`src/rtl/rv16_pkg.sv`:
```
// Shared definitions for the rv16 execute stage: opcode encodings and the
// state type of the divide unit.
package rv16_pkg;

  localparam logic [3:0] OP_ADD = 4'd0;
  localparam logic [3:0] OP_SUB = 4'd1;
  localparam logic [3:0] OP_MUL = 4'd2;
  localparam logic [3:0] OP_DIV = 4'd3;
  localparam logic [3:0] OP_XOR = 4'd4;
  localparam logic [3:0] OP_AND = 4'd5;
  localparam logic [3:0] OP_OR  = 4'd6;

  typedef enum logic [1:0] {
    DIV_IDLE = 2'd0,
    DIV_BUSY = 2'd1,
    DIV_DONE = 2'd2
  } div_state_t;

endpackage

```
`src/rtl/rv16_div_step.sv`:
```
// One restoring-division iteration. The partial remainder is shifted left by
// one and takes the dividend MSB; if the widened value reaches the divisor,
// the divisor is subtracted and a quotient 1 is shifted in.
module rv16_div_step
  import rv16_pkg::*;
#(
  parameter int DATA = 16
) (
  input  logic [DATA-1:0] rem_cur,
  input  logic [DATA-1:0] quot_cur,
  input  logic [DATA-1:0] div_val,
  output logic [DATA-1:0] rem_nxt,
  output logic [DATA-1:0] quot_nxt
);

  logic [DATA:0]   shifted_s;
  logic [DATA-1:0] diff_s;
  logic            ge_s;

  // Shift, compare on DATA+1 bits and conditionally subtract.
  always_comb begin
    shifted_s = {rem_cur, quot_cur[DATA-1]};
    ge_s      = (shifted_s >= {1'b0, div_val});
    // The true difference is below the divisor, so the low DATA bits of a
    // modular subtraction are exact.
    diff_s    = shifted_s[DATA-1:0] - div_val;
    if (ge_s) begin
      rem_nxt = diff_s;
    end else begin
      rem_nxt = shifted_s[DATA-1:0];
    end
    quot_nxt = {quot_cur[DATA-2:0], ge_s};
  end

endmodule

```
`src/rtl/rv16_div_unit.sv`:
```
// DIV functional unit of the rv16 execute stage: multi-cycle unsigned
// restoring divider, one quotient bit per clock, one operation in flight,
// result handed to writeback over a valid/ready handshake.
module rv16_div_unit
  import rv16_pkg::*;
#(
  parameter int DATA   = 16,
  parameter int OPCODE = 4
) (
  input  logic              clk,
  input  logic              rst,
  input  logic              div_valid_in,
  input  logic [OPCODE-1:0] div_op_in,
  input  logic [DATA-1:0]   div_rs1_in,
  input  logic [DATA-1:0]   div_rs2_in,
  output logic              div_ready_out,
  input  logic              div_flush_in,
  output logic [DATA-1:0]   div_quot_out,
  output logic [DATA-1:0]   div_rem_out,
  output logic              div_dbz_out,
  output logic              div_valid_out,
  input  logic              div_ready_in
);

  localparam int CNT_W = $clog2(DATA + 1);

  div_state_t       state_r;
  div_state_t       next_state_s;
  logic [CNT_W-1:0] count_r;
  logic [DATA-1:0]  rem_r;
  logic [DATA-1:0]  quot_r;
  logic [DATA-1:0]  div_r;
  logic [DATA-1:0]  step_rem_s;
  logic [DATA-1:0]  step_quot_s;
  logic [DATA-1:0]  quot_out_r;
  logic [DATA-1:0]  rem_out_r;
  logic             dbz_r;
  logic             accept_s;
  logic             last_step_s;
  logic             div_zero_s;
  logic             rs2_zero_s;

  rv16_div_step #(.DATA(DATA)) u_step (
    .rem_cur  (rem_r),
    .quot_cur (quot_r),
    .div_val  (div_r),
    .rem_nxt  (step_rem_s),
    .quot_nxt (step_quot_s)
  );

  // Accept qualification and step bookkeeping flags.
  always_comb begin
    accept_s    = 1'b0;
    last_step_s = 1'b0;
    div_zero_s  = (div_r == {DATA{1'b0}});
    rs2_zero_s  = (div_rs2_in == {DATA{1'b0}});
    if ((state_r == DIV_IDLE) && div_valid_in &&
        (div_op_in == OPCODE'(OP_DIV)) && !div_flush_in) begin
      accept_s = 1'b1;
    end else begin
      accept_s = 1'b0;
    end
    if ((state_r == DIV_BUSY) && (count_r == CNT_W'(1))) begin
      last_step_s = 1'b1;
    end else begin
      last_step_s = 1'b0;
    end
  end

  // Next-state logic; flush always returns to IDLE from BUSY and DONE.
  always_comb begin
    next_state_s = state_r;
    case (state_r)
      DIV_IDLE: begin
        if (accept_s) begin
          next_state_s = DIV_BUSY;
        end else begin
          next_state_s = DIV_IDLE;
        end
      end
      DIV_BUSY: begin
        if (div_flush_in) begin
          next_state_s = DIV_IDLE;
        end else if (last_step_s) begin
          next_state_s = DIV_DONE;
        end else begin
          next_state_s = DIV_BUSY;
        end
      end
      DIV_DONE: begin
        if (div_flush_in || div_ready_in) begin
          next_state_s = DIV_IDLE;
        end else begin
          next_state_s = DIV_DONE;
        end
      end
      default: begin
        next_state_s = DIV_IDLE;
      end
    endcase
  end

  // State register.
  always_ff @(posedge clk or posedge rst) begin
    if (rst) begin
      state_r <= DIV_IDLE;
    end else begin
      state_r <= next_state_s;
    end
  end

  // Working registers: operand latch on accept, one iteration per BUSY cycle.
  // A zero divisor is given a single-cycle BUSY pass so its result appears
  // one edge after accept; the iteration result is then discarded.
  always_ff @(posedge clk or posedge rst) begin
    if (rst) begin
      count_r <= {CNT_W{1'b0}};
      rem_r   <= {DATA{1'b0}};
      quot_r  <= {DATA{1'b0}};
      div_r   <= {DATA{1'b0}};
    end else begin
      case (state_r)
        DIV_IDLE: begin
          if (accept_s) begin
            quot_r  <= div_rs1_in;
            div_r   <= div_rs2_in;
            rem_r   <= {DATA{1'b0}};
            count_r <= rs2_zero_s ? CNT_W'(1) : CNT_W'(DATA);
          end
        end
        DIV_BUSY: begin
          if (div_flush_in) begin
            count_r <= {CNT_W{1'b0}};
          end else begin
            rem_r   <= step_rem_s;
            quot_r  <= step_quot_s;
            count_r <= count_r - CNT_W'(1);
          end
        end
        default: begin
          count_r <= count_r;
        end
      endcase
    end
  end

  // Result registers: loaded on the final iteration, held through DONE,
  // cleared when the result is consumed or discarded.
  always_ff @(posedge clk or posedge rst) begin
    if (rst) begin
      quot_out_r <= {DATA{1'b0}};
      rem_out_r  <= {DATA{1'b0}};
      dbz_r      <= 1'b0;
    end else begin
      case (state_r)
        DIV_BUSY: begin
          if (div_flush_in) begin
            quot_out_r <= {DATA{1'b0}};
            rem_out_r  <= {DATA{1'b0}};
            dbz_r      <= 1'b0;
          end else if (last_step_s) begin
            if (div_zero_s) begin
              // quot_r still holds the unshifted dividend on this only pass.
              quot_out_r <= {DATA{1'b1}};
              rem_out_r  <= quot_r;
              dbz_r      <= 1'b1;
            end else begin
              quot_out_r <= step_quot_s;
              rem_out_r  <= step_rem_s;
              dbz_r      <= 1'b0;
            end
          end
        end
        DIV_DONE: begin
          if (div_flush_in || div_ready_in) begin
            quot_out_r <= {DATA{1'b0}};
            rem_out_r  <= {DATA{1'b0}};
            dbz_r      <= 1'b0;
          end
        end
        default: begin
          dbz_r <= dbz_r;
        end
      endcase
    end
  end

  assign div_ready_out = (state_r == DIV_IDLE);
  assign div_valid_out = (state_r == DIV_DONE);
  assign div_quot_out  = quot_out_r;
  assign div_rem_out   = rem_out_r;
  assign div_dbz_out   = dbz_r;

endmodule
```
`config.mk`:
```
export PLATFORM = ihp-sg13g2
export DESIGN_NAME = rv16_div_unit
export DESIGN_NICKNAME = d
export VERILOG_FILES = /design/src/rtl/rv16_pkg.sv /design/src/rtl/rv16_div_step.sv /design/src/rtl/rv16_div_unit.sv
export SDC_FILE = /design/constraint.sdc
export NUM_CORES = 1
export LEC_CHECK = 0
export CAP_MARGIN = 15
export CORE_MARGIN = 20
export CORE_UTILIZATION = 52
export CTS_BUF_LIST = sg13g2_buf_4 sg13g2_buf_8
export DETAILED_ROUTE_END_ITERATION = 10
export DONT_BUFFER_PORTS = 1
export HOLD_SLACK_MARGIN = 0.06
export PLACE_DENSITY = 0.7
export SYNTH_ARGS = -nofsm -noshare
export SYNTH_HDL_FRONTEND = slang
export SYNTH_SLANG_ARGS = --single-unit
```
`constraint.sdc`:
```
create_clock -name clk -period 4.5 [get_ports clk]
set_input_delay 0.675 -clock clk [delete_from_list [all_inputs] [get_ports clk]]
set_output_delay 0.675 -clock clk [all_outputs]
set_load 0.005 [all_outputs]
```
# Word-level counts from Yosys, hierarchy flattened
# Cells that the tools add are included.
[totals] register_bits=88 out_inout_bits=35
[classes] addsub=2 order_cmp=1 eq_ne=8 muxes=32 n_reduce_logical=15
[op_table] cell="2-to-1 mux 16 bit" count=12
[op_table] cell="case mux 16 bit (2 select lines)" count=4
[op_table] cell="zero test 16 bit" count=2
[op_table] cell="greater-or-equal comparator 17 x 16 -> 1 bit" count=1
[op_table] cell="subtractor 16 bit" count=1
[op_table] cell="2-to-1 mux 5 bit" count=3
[op_table] cell="case mux 5 bit (2 select lines)" count=1
[op_table] cell="2-to-1 mux 1 bit" count=7
[op_table] cell="2-to-1 mux 2 bit" count=3
[op_table] cell="case mux 2 bit (3 select lines)" count=1
[op_table] cell="AND reduction 3 bit" count=2
[op_table] cell="== test 5 x 1 -> 1 bit (second input constant)" count=1
[op_table] cell="subtractor 5 x 1 -> 5 bit (second input constant)" count=1
[op_table] cell="== test 4 x 2 -> 1 bit (second input constant)" count=1
[op_table] cell="logical AND 1 bit" count=4
[op_table] cell="!= test 2 x 1 -> 1 bit (second input constant)" count=2
[op_table] cell="AND reduction 2 bit" count=2
[op_table] cell="nonzero test 2 bit" count=2
[op_table] cell="!= test 3 bit (second input constant)" count=1
[op_table] cell="== test 2 x 1 -> 1 bit (second input constant)" count=1
[op_table] cell="== test 2 bit (second input constant)" count=1
[op_table] cell="zero test 2 bit" count=1
[op_table] cell="!= test 2 bit (second input constant)" count=1
[op_table] cell="case mux 1 bit (2 select lines)" count=1
[op_table] cell="2 further kinds" count=2

# Longest topological paths before layout
# Gate-level depths: netlist of the first run.
[depth] ltp_word=7 mapped_depth=14 mapped_depth_nobuf=10

# Hierarchy
# Synthesis of the first run repeated with hierarchy kept, for this count alone.
[unflattened] hier_cells=555 hier_area_um2=9271.3
[modules_own_cells] module="rv16_div_unit" n_inst=1 cells_per_inst=375 area_per_inst_um2=7453.4 seq_area_each_um2=4311.0
[modules_own_cells] module="rv16_div_step" n_inst=1 cells_per_inst=180 area_per_inst_um2=1817.9 seq_area_each_um2=0.0

# Worst setup path after synthesis of the first run
# OpenSTA, ideal clock, no wires.
[synth_path] kind="register to register" start="register quot_r[15]" end="register rem_out_r[10] (netlist: div_rem_out[10])" setup_ns=0.124 arrival_ns=1.690 required_ns=4.376 setup_slack_ns=2.686 path_stages_with_launch=14 path_buffers=3 synth_period_minus_slack_ns=1.814 path_cell_list="dfrbpq_1 > nand2b_2 > a221oi_1 > a21oi_2 > o21ai_1 > nand4_1 > a221oi_1 > buf_2 > nand3_1 > buf_4 > buf_8 > nand3_1 > xor2_1 > o21ai_1"
[synth_via] elab_chain_cells=6 elab_cells_between_ends=7 cone_classes="add/sub: 1; order compare: 1; mux: 5"
[synth_rtl] element="start: declaration" line_no="rv16_div_unit.sv:31" rtl="logic [DATA-1:0] quot_r;"
[synth_rtl] element="start signal: assignment" line_no="rv16_div_unit.sv:119" rtl="quot_r <= {DATA{1'b0}};"
[synth_rtl] element="start signal: assignment" line_no="rv16_div_unit.sv:125" rtl="quot_r <= div_rs1_in;"
[synth_rtl] element="start signal: assignment" line_no="rv16_div_unit.sv:136" rtl="quot_r <= step_quot_s;"
[synth_rtl] element="subtractor 16 bit or greater-or-equal comparator 17 x 16 -> 1 bit (tied branches)" line_no="rv16_div_step.sv:26, rv16_div_step.sv:23"
[synth_rtl] element="2-to-1 mux 16 bit *" line_no="rv16_div_step.sv:27" rtl="if (ge_s) begin"
[synth_rtl] element="2-to-1 mux 16 bit *" line_no="rv16_div_unit.sv:162" rtl="if (div_zero_s) begin"
[synth_rtl] element="2-to-1 mux 16 bit *" line_no="rv16_div_unit.sv:161" rtl="end else if (last_step_s) begin"
[synth_rtl] element="2-to-1 mux 16 bit *" line_no="rv16_div_unit.sv:157" rtl="if (div_flush_in) begin"
[synth_rtl] element="case mux 16 bit (2 select lines) *" line_no="rv16_div_unit.sv:155" rtl="case (state_r)"
[synth_rtl] element="end signal: assignment" line_no="rv16_div_unit.sv:159" rtl="rem_out_r <= {DATA{1'b0}};"
[synth_rtl] element="end signal: assignment" line_no="rv16_div_unit.sv:165" rtl="rem_out_r <= quot_r;"
[synth_rtl] element="end signal: assignment" line_no="rv16_div_unit.sv:169" rtl="rem_out_r <= step_rem_s;"
[synth_rtl] element="end: declaration" line_no="rv16_div_unit.sv:36" rtl="logic [DATA-1:0] rem_out_r;"
# Mark *: on every way between the ends. The rest lies on a longest branch, timed or not. The select of a mux whose other input is x is not followed.
# A chain may end at the register's enable or synchronous reset.

# Worst setup path after layout of the first run
[layout_path] start="register quot_r[15]" end="register rem_r[8]"
[layout_via] elab_chain_cells=4 elab_cells_between_ends=5 cone_classes="add/sub: 1; order compare: 1; mux: 3"
[layout_rtl] element="subtractor 16 bit or greater-or-equal comparator 17 x 16 -> 1 bit (tied branches)" line_no="rv16_div_step.sv:26, rv16_div_step.sv:23"
[layout_rtl] element="2-to-1 mux 16 bit *" line_no="rv16_div_step.sv:27"
[layout_rtl] element="2-to-1 mux 16 bit *" line_no="rv16_div_unit.sv:132" rtl="if (div_flush_in) begin"
[layout_rtl] element="case mux 16 bit (2 select lines) *" line_no="rv16_div_unit.sv:122" rtl="case (state_r)"
[layout_rtl] element="end signal: assignment" line_no="rv16_div_unit.sv:118" rtl="rem_r <= {DATA{1'b0}};"
[layout_rtl] element="end signal: assignment" line_no="rv16_div_unit.sv:127" rtl="rem_r <= {DATA{1'b0}};"
[layout_rtl] element="end signal: assignment" line_no="rv16_div_unit.sv:135" rtl="rem_r <= step_rem_s;"
[layout_rtl] element="end: declaration" line_no="rv16_div_unit.sv:30" rtl="logic [DATA-1:0] rem_r;"
# Marks and branches as above.

==> results.md, run 1 <==
- Outcome: finished with violations
- Failing checks: fanout limit
- CTS Buffer Depth: 2
- Metal2 WL: a little under 9 mm
- CTS tree: built
- Fin cells: between 600 and 700
- Sequential Power Share: roughly 64%
- Die W: between 150 and 200 um
- Max-fanout violation count: 1
- Post-layout minimum cycle time: 2553 ps
- Slew headroom: between 80% and 90%
- Mapped Nets: approximately 630
- Site Rows: 34
- Routed vias: 4117
- Sw Pwr: 399.0 uW
- Final worst-path cycle share: a little under three fifths
- H-tree depth: 4
- Total Wirelength: roughly 17 mm
- DRC Markers: 0
- VDD IR max: 0.002613 V
- Most used DFF post-synth: dfrbpq_1
- DRT iter0 DRCs: ~200
- Startpoint Class: register
- GRT Overall Usage: between 8 and 9%
- First-pass GRT wire length: 27.05 mm
- Leakage: ~0.5 uW
- WHS: approximately 300 ps
- Fin Clk Skew: about 11 ps
- F_max: 391.7 MHz
- Routed WL per cell: between 20 and 30 um
- Top layer in use: Metal5
- Antenna diode count: 0
- Placed insts: 590
- TritonCTS Buffers: 17
- Unrepaired setup endpoints after global routing: false
- Well Taps: 0
- Post-route design area: roughly 9400 um^2
- Post-CTS Setup Inserts: 0
- Hold Path Class: register to register
- I/O pin total: between 70 and 80
- FF/Latch Area: 4311 um^2
- Starting density of the core: roughly 54%
- GPL Wtd Cong: 0.5231
- Largest net degree at the start of global routing: 17
- Die H: approximately 170 um
- CTS sink cnt: 88
- Register area share after synthesis: about 48%
- Layout cell share with drive strength beyond 1: under 10%
- CP arrival: between 2000 and 3000 ps
- Global route total overflow: 0
- Vias/cell: approximately 6.7
- Post-CTS sizing: 0
- Final Max Tran Viols: 0
- DP Area: around 9000 um^2
- Int Pwr: around 1600 uW
- Core area: 16900 um^2
- Mean Syn Cell Area: between 15 and 20 um^2
- CP Capture Type: register
- Clock share of power: between 20 and 25%
- DR pass1 iterations: 4
- Antenna Nets Post-Route: 0
- Hold-fix buffers, CTS: 0
- Cells after synthesis: between 500 and 600
- Metal3 routed wirelength: just over 8 mm
- Total negative slack: 0 ps
- Net count, final: between 600 and 700
- Multi-input logic area: ~4300 um^2
- Post-synth cell types: 32
- # fillers: between 900 and 1000
- CP Class: register to register
- Slew @ Worst Pin: 427.6 ps
- Initial antenna violation count: 0
- IO Port Bufs: 0
- Final setup fails: 0
- Mapped Area: slightly above 9000 um^2
- Detailed Place HPWL: around 14 mm
- Clock root buffer: buf_4
- Die Area: 29610 um^2
- Max Cap Violations: 0
- Final hold vios: 0
- Metal4 WL: 308 um
- Worst skew pair latency: between 300 and 400 ps
- #FFs+latches synth: a little under 90
- Area growth syn-to-layout: 4.121%
- Worst-path clk slew: 40 ps
- Req. time, crit path: around 4700 ps
- PD cells: between 200 and 250 nW/um^2
- Switching share of power: slightly above 20%
- Number of global-route vias before repair: between 4000 and 5000
- Combinational Power Share: between 10 and 15%
- Ys Warns: 1
- Critical path fanouts, max: 8
[worst max-delay path: stages (launching register included)]
cell and delay [ps]:
dfrbpq_1 210, nand2b_2 150, a221oi_1 200, a21oi_2 140, o21ai_1 120, nand4_1 300
a221oi_1 390, nand3_1 360, buf_1 220, nand2_2 120, or4_1 120, nand3_1 80
[cells in the final DEF, fill, tap and decap left out, drive strengths merged, types with 12 or more instances in the layout]
cell	synthesis	final
o21ai	96	96
mux2	14	14
buf	47	62
nand2	64	64
xor2	12	12
nor2b	12	12
nand3	32	32
a22oi	24	24
a21oi	28	28
nor4	13	13
nor2	39	39
and2	21	21
nand2b	19	19
dfrbpq	88	88
inv	21	29
xnor2	14	14
[synthesized netlist by cell type, types with 12 or more instances]
library cell | number | area [um^2]
nor2_1 | 39 | 283.0
mux2_1 | 14 | 254.0
nand2b_1 | 18 | 163.3
nand2_1 | 63 | 457.2
inv_1 | 21 | 114.3
dfrbpq_1 | 88 | 4311
o21ai_1 | 96 | 870.9
nand3_1 | 32 | 290.3
buf_1 | 38 | 275.8
and2_1 | 21 | 190.5
nor4_1 | 13 | 141.5
xor2_1 | 12 | 174.2
a22oi_1 | 24 | 260.4
nor2b_1 | 12 | 108.9
xnor2_1 | 14 | 203.2
a21oi_1 | 27 | 244.9
[metrics by stage]
step	setup slack (ps)	total power [uW]	util (%)
2_1_floorplan	2096	1445	-
3_3_place_gp	2101	1491	53.30
3_5_place_dp	2003	1500	53.30
4_1_cts	1998	1972	55.87
5_1_grt	1698	2044	55.87
6_report	1947	1965	55.87
[cells by family after synthesis]
kind of cell    Yosys count  synth area share [%]
flops                    88                 47.53
compound gates          159                 17.00
mux                      14                 2.801
simple gates            237                 22.97
xor+xnor                 26                 4.161
buf+inv                  68                 5.542
[sequential cells by signal, summed over array words and instances, names as in the netlist]
signal        count
div_quot_out     16
div_r            16
state_r           2
count_r           5
div_rem_out      16
quot_r           16
rem_r            16
div_dbz_out       1
[power groups by stage]
| stage | clock [uW] | sequential (uW) | combinational (uW) |
|---|---|---|---|
| CTS | 483 | 1270 | 221 |
| global placement | 0 | 1280 | 214 |
| floorplan | 0 | 1250 | 196 |
| detailed placement | 0 | 1280 | 220 |
| finish | 476 | 1270 | 223 |
| global route | 515 | 1280 | 251 |
[per-layer routing]
layer | GRT usage, % | vias to the layer above
Metal1 | - | 2162
Metal2 | 19.40 | 1856
Metal3 | 13.39 | 95
Metal4 | 0 | 4
Metal5 | 0 | -
[layout make-up]
type | count | area share [%]
Sequential cell | 88 | 45.65
Multi-Input combinational cell | 436 | 45.07
Clock buffer | 17 | 4.150
Timing Repair Buffer | 45 | 3.458
Inverter | 21 | 1.210
Clock inverter | 8 | 0.4611
[path summary, 6_finish.rpt]
path | cells after the start | end | startpoint | slack (ps)
worst max-delay path | 11 | rem_r[8]$_DFFE_PP0P_ | quot_r[15]$_DFFE_PP0P_ | 1950
worst min-delay path | 2 | div_quot_out[14]$_DFFE_PP0P_ | div_quot_out[14]$_DFFE_PP0P_ | 300
worst max register to register | 11 | rem_r[8]$_DFFE_PP0P_ | quot_r[15]$_DFFE_PP0P_ | 1950
worst min register to register | 2 | div_quot_out[14]$_DFFE_PP0P_ | div_quot_out[14]$_DFFE_PP0P_ | 300
max in group asynchronous | 4 | count_r[4]$_DFFE_PP0P_ | rst | 3040
min in group asynchronous | 1 | div_rem_out[10]$_DFFE_PP0P_ | rst | 610
No activity file was read; power rests on OpenSTA's default activity.
==> inputs of run 2 (changes only) <==
- clock period: 4.5 -> 2.4 ns (I/O delays scaled with it)
==> results.md, run 2 (synthesized netlist as in run 1, its figures left out) <==
- Outcome: finished with violations
- Failing checks: fanout limit
- VDD IR max: 0.003902 V
- DRC Markers: 0
- Leakage: between 0.5 and 0.6 uW
- Hold Crit Start: div_rs2_in[11]
- Layout cell share with drive strength beyond 1: roughly 3.7%
- Switching share of power: 20.51%
- CTS sink cnt: between 80 and 90
- Dpl ws: 159.1 ps
- Final setup fails: 0
- H-tree depth: 4
- Antenna Nets Post-Route: 0
- Placed insts: 595
- I/O pin total: 76
- Max incr delay on CP: 300 ps
- Die H: around 170 um
- Req. time, crit path: 2600 ps
- Routed vias: 4165
- Reg2reg setup slack: 200 ps
- Starting density of the core: 53.66%
- First-pass GRT wire length: between 20 and 30 mm
- Core area: 16900 um^2
- Post-layout minimum cycle time: 2196 ps
- # fillers: approximately 930
- Worst hold stages: 2
- Global route total overflow: 0
- DRT iter0 DRCs: 229
- WP buf/inv: 1
- Worst flop-to-flop path endpoint: div_rem_out[8]$_DFFE_PP0P_
- Slew headroom: 85.75%
- Net count, final: 662
- Worst r2r src: quot_r[15]$_DFFE_PP0P_
- CTS tree: built
- Worst skew pair latency: ~330 ps
- Hold Path Class: input port to register
- CTS Buffer Depth: 2
- WHS: 119.9 ps
- F_max: roughly 460 MHz
- Routed WL per cell: 28.33 um
- Area growth syn-to-layout: 5.361%
- Clock share of power: around 24%
- Worst hold endpoint: div_r[11]$_DFFE_PP0P_
- GPL Wtd Cong: 0.5149
- Die W: about 170 um
- GRT Overall Usage: under 10%
- Final Max Tran Viols: 0
- PD cells: about 390 nW/um^2
- Crit-path leading delay family: simple AND/OR/NAND/NOR gates
- TritonCTS Buffers: 17
- Clock root buffer: buf_4
- IO Port Bufs: 0
- Commonest cells after routing, fill and taps aside: 96 x o21ai_1, 88 x dfrbpq_1, 63 x nand2_1, 53 x buf_1, 39 x nor2_1
- Fin util: between 50% and 60%
- Sequential Power Share: 64.1%
- Fin cells: about 630
- Antenna diode count: 0
- CP arrival: roughly 2400 ps
- Combinational Power Share: about an eighth
- Worst-path clk slew: approximately 40 ps
- Commonest non-fill, non-tap cell in the layout: o21ai_1
- Critical path fanouts, max: 8
- Worst-path cell chain: nand2b_2 -> a221oi_1 -> a21oi_2 -> o21ai_1 -> nand4_1 -> a221oi_1 -> nand3_1 -> buf_1 -> nand2_2 -> or4_1 -> nand3_1
- Final worst-path cycle share: 91.48%
- Worst path slowest cell: a221oi_1
- Sw Pwr: approximately 760 uW
- Total Wirelength: around 18 mm
- Die Area: 29610 um^2
- Well Taps: 0
- Initial antenna violation count: 0
- Slew @ Worst Pin: about 360 ps
- Fin Clk Skew: ~8.2 ps
- CP Class: register to register
- Vias/cell: about 6.6
- Max-fanout violation count: 1
- Largest net degree at the start of global routing: 17
- Site Rows: 34
- DR pass1 iterations: 4
- CP Capture Type: register
- Int Pwr: roughly 3000 uW
- Number of global-route vias before repair: between 4000 and 5000
- Max Cap Violations: 0
- PnR worst setup slack: roughly 200 ps
- Startpoint Class: register
- Final hold vios: 0
- Crit path from: quot_r[15]$_DFFE_PP0P_
- R2R cell count: 11
- Total power: 3703 uW
- Detailed Place HPWL: about 14 mm
==> run 2: through the flow <==
step           TNS, ps  cell area [um^2]
2_1_floorplan        0              9070
3_3_place_gp         0              9054
3_5_place_dp         0              9054
4_1_cts              0              9489
5_1_grt         -2.291              9556
6_report             0              9556
==> run 2: layer usage <==
metal / track usage (%) / wire length (um) / vias to the layer above / share of wire (%)
Metal1: - / - / 2191 / -
Metal2: 19.68 / 8962 / 1886 / 50
Metal3: 13.76 / 8415 / 86 / 47
Metal4: 0 / 382 / 2 / 2.2
Metal5: 0 / 4 / - / 0.023
==> run 2: worst max path at each step <==
stage / slack [ps] / end / cells past startpoint
after floorplan: 310 / count_r[0]$_DFFE_PP0P_ / 1
after global placement: 250 / div_rem_out[8]$_DFFE_PP0P_ / 11
after detailed placement: 160 / div_rem_out[8]$_DFFE_PP0P_ / 11
after CTS: 150 / div_rem_out[8]$_DFFE_PP0P_ / 11
after global routing: -2 / div_rem_out[8]$_DFFE_PP0P_ / 11
final: 200 / div_rem_out[8]$_DFFE_PP0P_ / 11
==> run 2: final cells by class <==
type,count,area (um^2),area share (%)
Sequential cell,88,4311,45.11
Multi-Input combinational cell,436,4257,44.54
Timing Repair Buffer,57,439.1,4.595
Clock buffer,17,391.9,4.101
Inverter,21,114.3,1.196
Clock inverter,8,43.55,0.4557
==> run 2: repair_timing <==
action	in CTS	in global routing
setup buffers	0	6
hold buffers	0	1
endpoints found under the hold margin	0	1
resized for setup	0	0
endpoints found under the setup margin	0	22
==> run 2: power groups by stage <==
stage          clock network (uW)  logic [uW]  registers [uW]
4_1_cts                       911         424            2380
5_1_grt                       969         489            2400
2_1_floorplan                   0         368            2340
3_3_place_gp                    0         408            2390
3_5_place_dp                    0         421            2400
6_report                      894         436            2370
==> inputs of run 3 (changes only) <==
- PLACE_DENSITY: 0.7 -> 0.79
==> results.md, run 3 (synthesized netlist as in run 1, its figures left out) <==
- Dpl ws: between 50 and 60 ps
- Fin cells: approximately 620
- Hold Path Class: input port to register
- Max Cap Violations: 0
- Number of global-route vias before repair: a little over 4000
- Routed vias: ~4200
- Total Wirelength: 17.46 mm
- Fin util: between 50% and 60%
- Initial antenna violation count: 0
- Post-route design area: around 9500 um^2
- Die Area: roughly 30000 um^2
- F_max: 448.4 MHz
- Post-CTS sizing: 0
- CTS Buffer Depth: 2
- First-pass GRT wire length: around 27 mm
- Antenna Nets Post-Route: 0
- Area growth syn-to-layout: 4.881%
- Site Rows: 34
- Die H: 172.1 um
- CTS tree: built
- Net count, final: roughly 660
- CP arrival: roughly 2400 ps
- TritonCTS Buffers: 17
- Starting density of the core: a little over half
- IO Port Bufs: 0
- Global route total overflow: 0
- Startpoint Class: register
- DRC Markers: 0
- Failing checks: fanout limit
- CTS sink cnt: 88
- GPL Wtd Cong: between 0.5 and 0.6
- Final Max Tran Viols: 0
- H-tree depth: 4
- Detailed Place HPWL: 14.19 mm
- Metal2 WL: 8.419 mm
- Reg2reg setup slack: roughly 170 ps
- Well Taps: 0
- DR pass1 iterations: 4
- Worst hold stages: 2
- CP Capture Type: register
- PnR worst setup slack: between 150 and 200 ps
- Largest net degree at the start of global routing: 17
- Final setup fails: 0
- Die W: between 150 and 200 um
- Leakage: between 0.5 and 0.6 uW
- Slew headroom: around 85%
- Top layer in use: Metal4
- Outcome: finished with violations
- Fin Clk Skew: roughly 4.3 ps
- Critical path fanouts, max: 8
- Worst-path clk slew: ~40 ps
- GRT Overall Usage: under 10%
- Routed WL per cell: about 28 um
- R2R cell count: 12
- Final worst-path cycle share: 92.93%
- DRT iter0 DRCs: between 200 and 300
- Commonest cells after routing, fill and taps aside: 96 x o21ai_1, 88 x dfrbpq_1, 63 x nand2_1, 49 x buf_1, 39 x nor2_1
- Antenna diode count: 0
- Post-layout minimum cycle time: about 2200 ps
- Clock root buffer: buf_4
- Metal4 WL: just under 700 um
- Vias/cell: a little under 7
- I/O pin total: 76
- Slew @ Worst Pin: 372.8 ps
- Req. time, crit path: 2610 ps
- Max-fanout violation count: 1
- VDD IR max: between 0.004 and 0.005 V
- Commonest non-fill, non-tap cell in the layout: o21ai_1
- Metal3 routed wirelength: 8.359 mm
- Final hold vios: 0
- CP Class: register to register
- Placed insts: just under 600
- Layout cell share with drive strength beyond 1: 3.537%
- Worst skew pair latency: approximately 340 ps
- Core area: around 17000 um^2
- PD cells: around 390 nW/um^2
- DP Area: around 9000 um^2
run 3: critical path, cell delays in order, from the launching register on:
cell      delay, ps
dfrbpq_1        210
nand2b_2        150
a221oi_1        200
a21oi_2         140
o21ai_1         110
nand4_1         240
a221oi_1        210
buf_2           140
nand3_1         240
buf_4           170
nand2_2          80
or4_1           130
nand3_1          70
run 3: timing repair:
item,4_1_cts,5_1_grt
endpoints found under the setup margin,0,28
hold buffers,0,1
setup buffers,0,2
endpoints found under the hold margin,0,1
run 3: worst paths after layout:
kind	from	end
worst min-delay path	div_rs2_in[11]	div_r[11]$_DFFE_PP0P_
min in group asynchronous	rst	state_r[1]$_DFF_PP0_
worst max register to register	quot_r[15]$_DFFE_PP0P_	div_rem_out[8]$_DFFE_PP0P_
worst max-delay path	quot_r[15]$_DFFE_PP0P_	div_rem_out[8]$_DFFE_PP0P_
worst min register to register	div_quot_out[6]$_DFFE_PP0P_	div_quot_out[6]$_DFFE_PP0P_
max in group asynchronous	rst	rem_r[5]$_DFFE_PP0P_
run 3: routing by layer:
metal	track usage (%)	up-vias
Metal5	0	-
Metal4	0	0
Metal3	13.70	132
Metal2	18.72	1886
Metal1	-	2178
run 3: cell type report:
type / count / area, um^2
Clock inverter: 8 / 43.55
Fill cell: 888 / 7390
Sequential cell: 88 / 4311
Multi-Input combinational cell: 436 / 4257
Inverter: 21 / 114.3
Clock buffer: 17 / 391.9
Timing Repair Buffer: 52 / 395.5
run 3: metrics by stage:
step / power [uW] / TNS [ps] / hold slack (ps)
after global routing: 3814 / -156.3 / 94.06
after floorplan: 2709 / 0 / 270.1
after global placement: 2792 / 0 / 290.5
after detailed placement: 2814 / 0 / 297.5
after CTS: 3695 / 0 / 72.54
final: 3690 / 0 / 118.9
run 3: power breakdown:
group / total, uW / internal [uW] / switching [uW]
sequential: 2380 / 2240 / 132
clock: 890 / 513 / 377
combinational: 425 / 181 / 244
total: 3690 / 2940 / 752
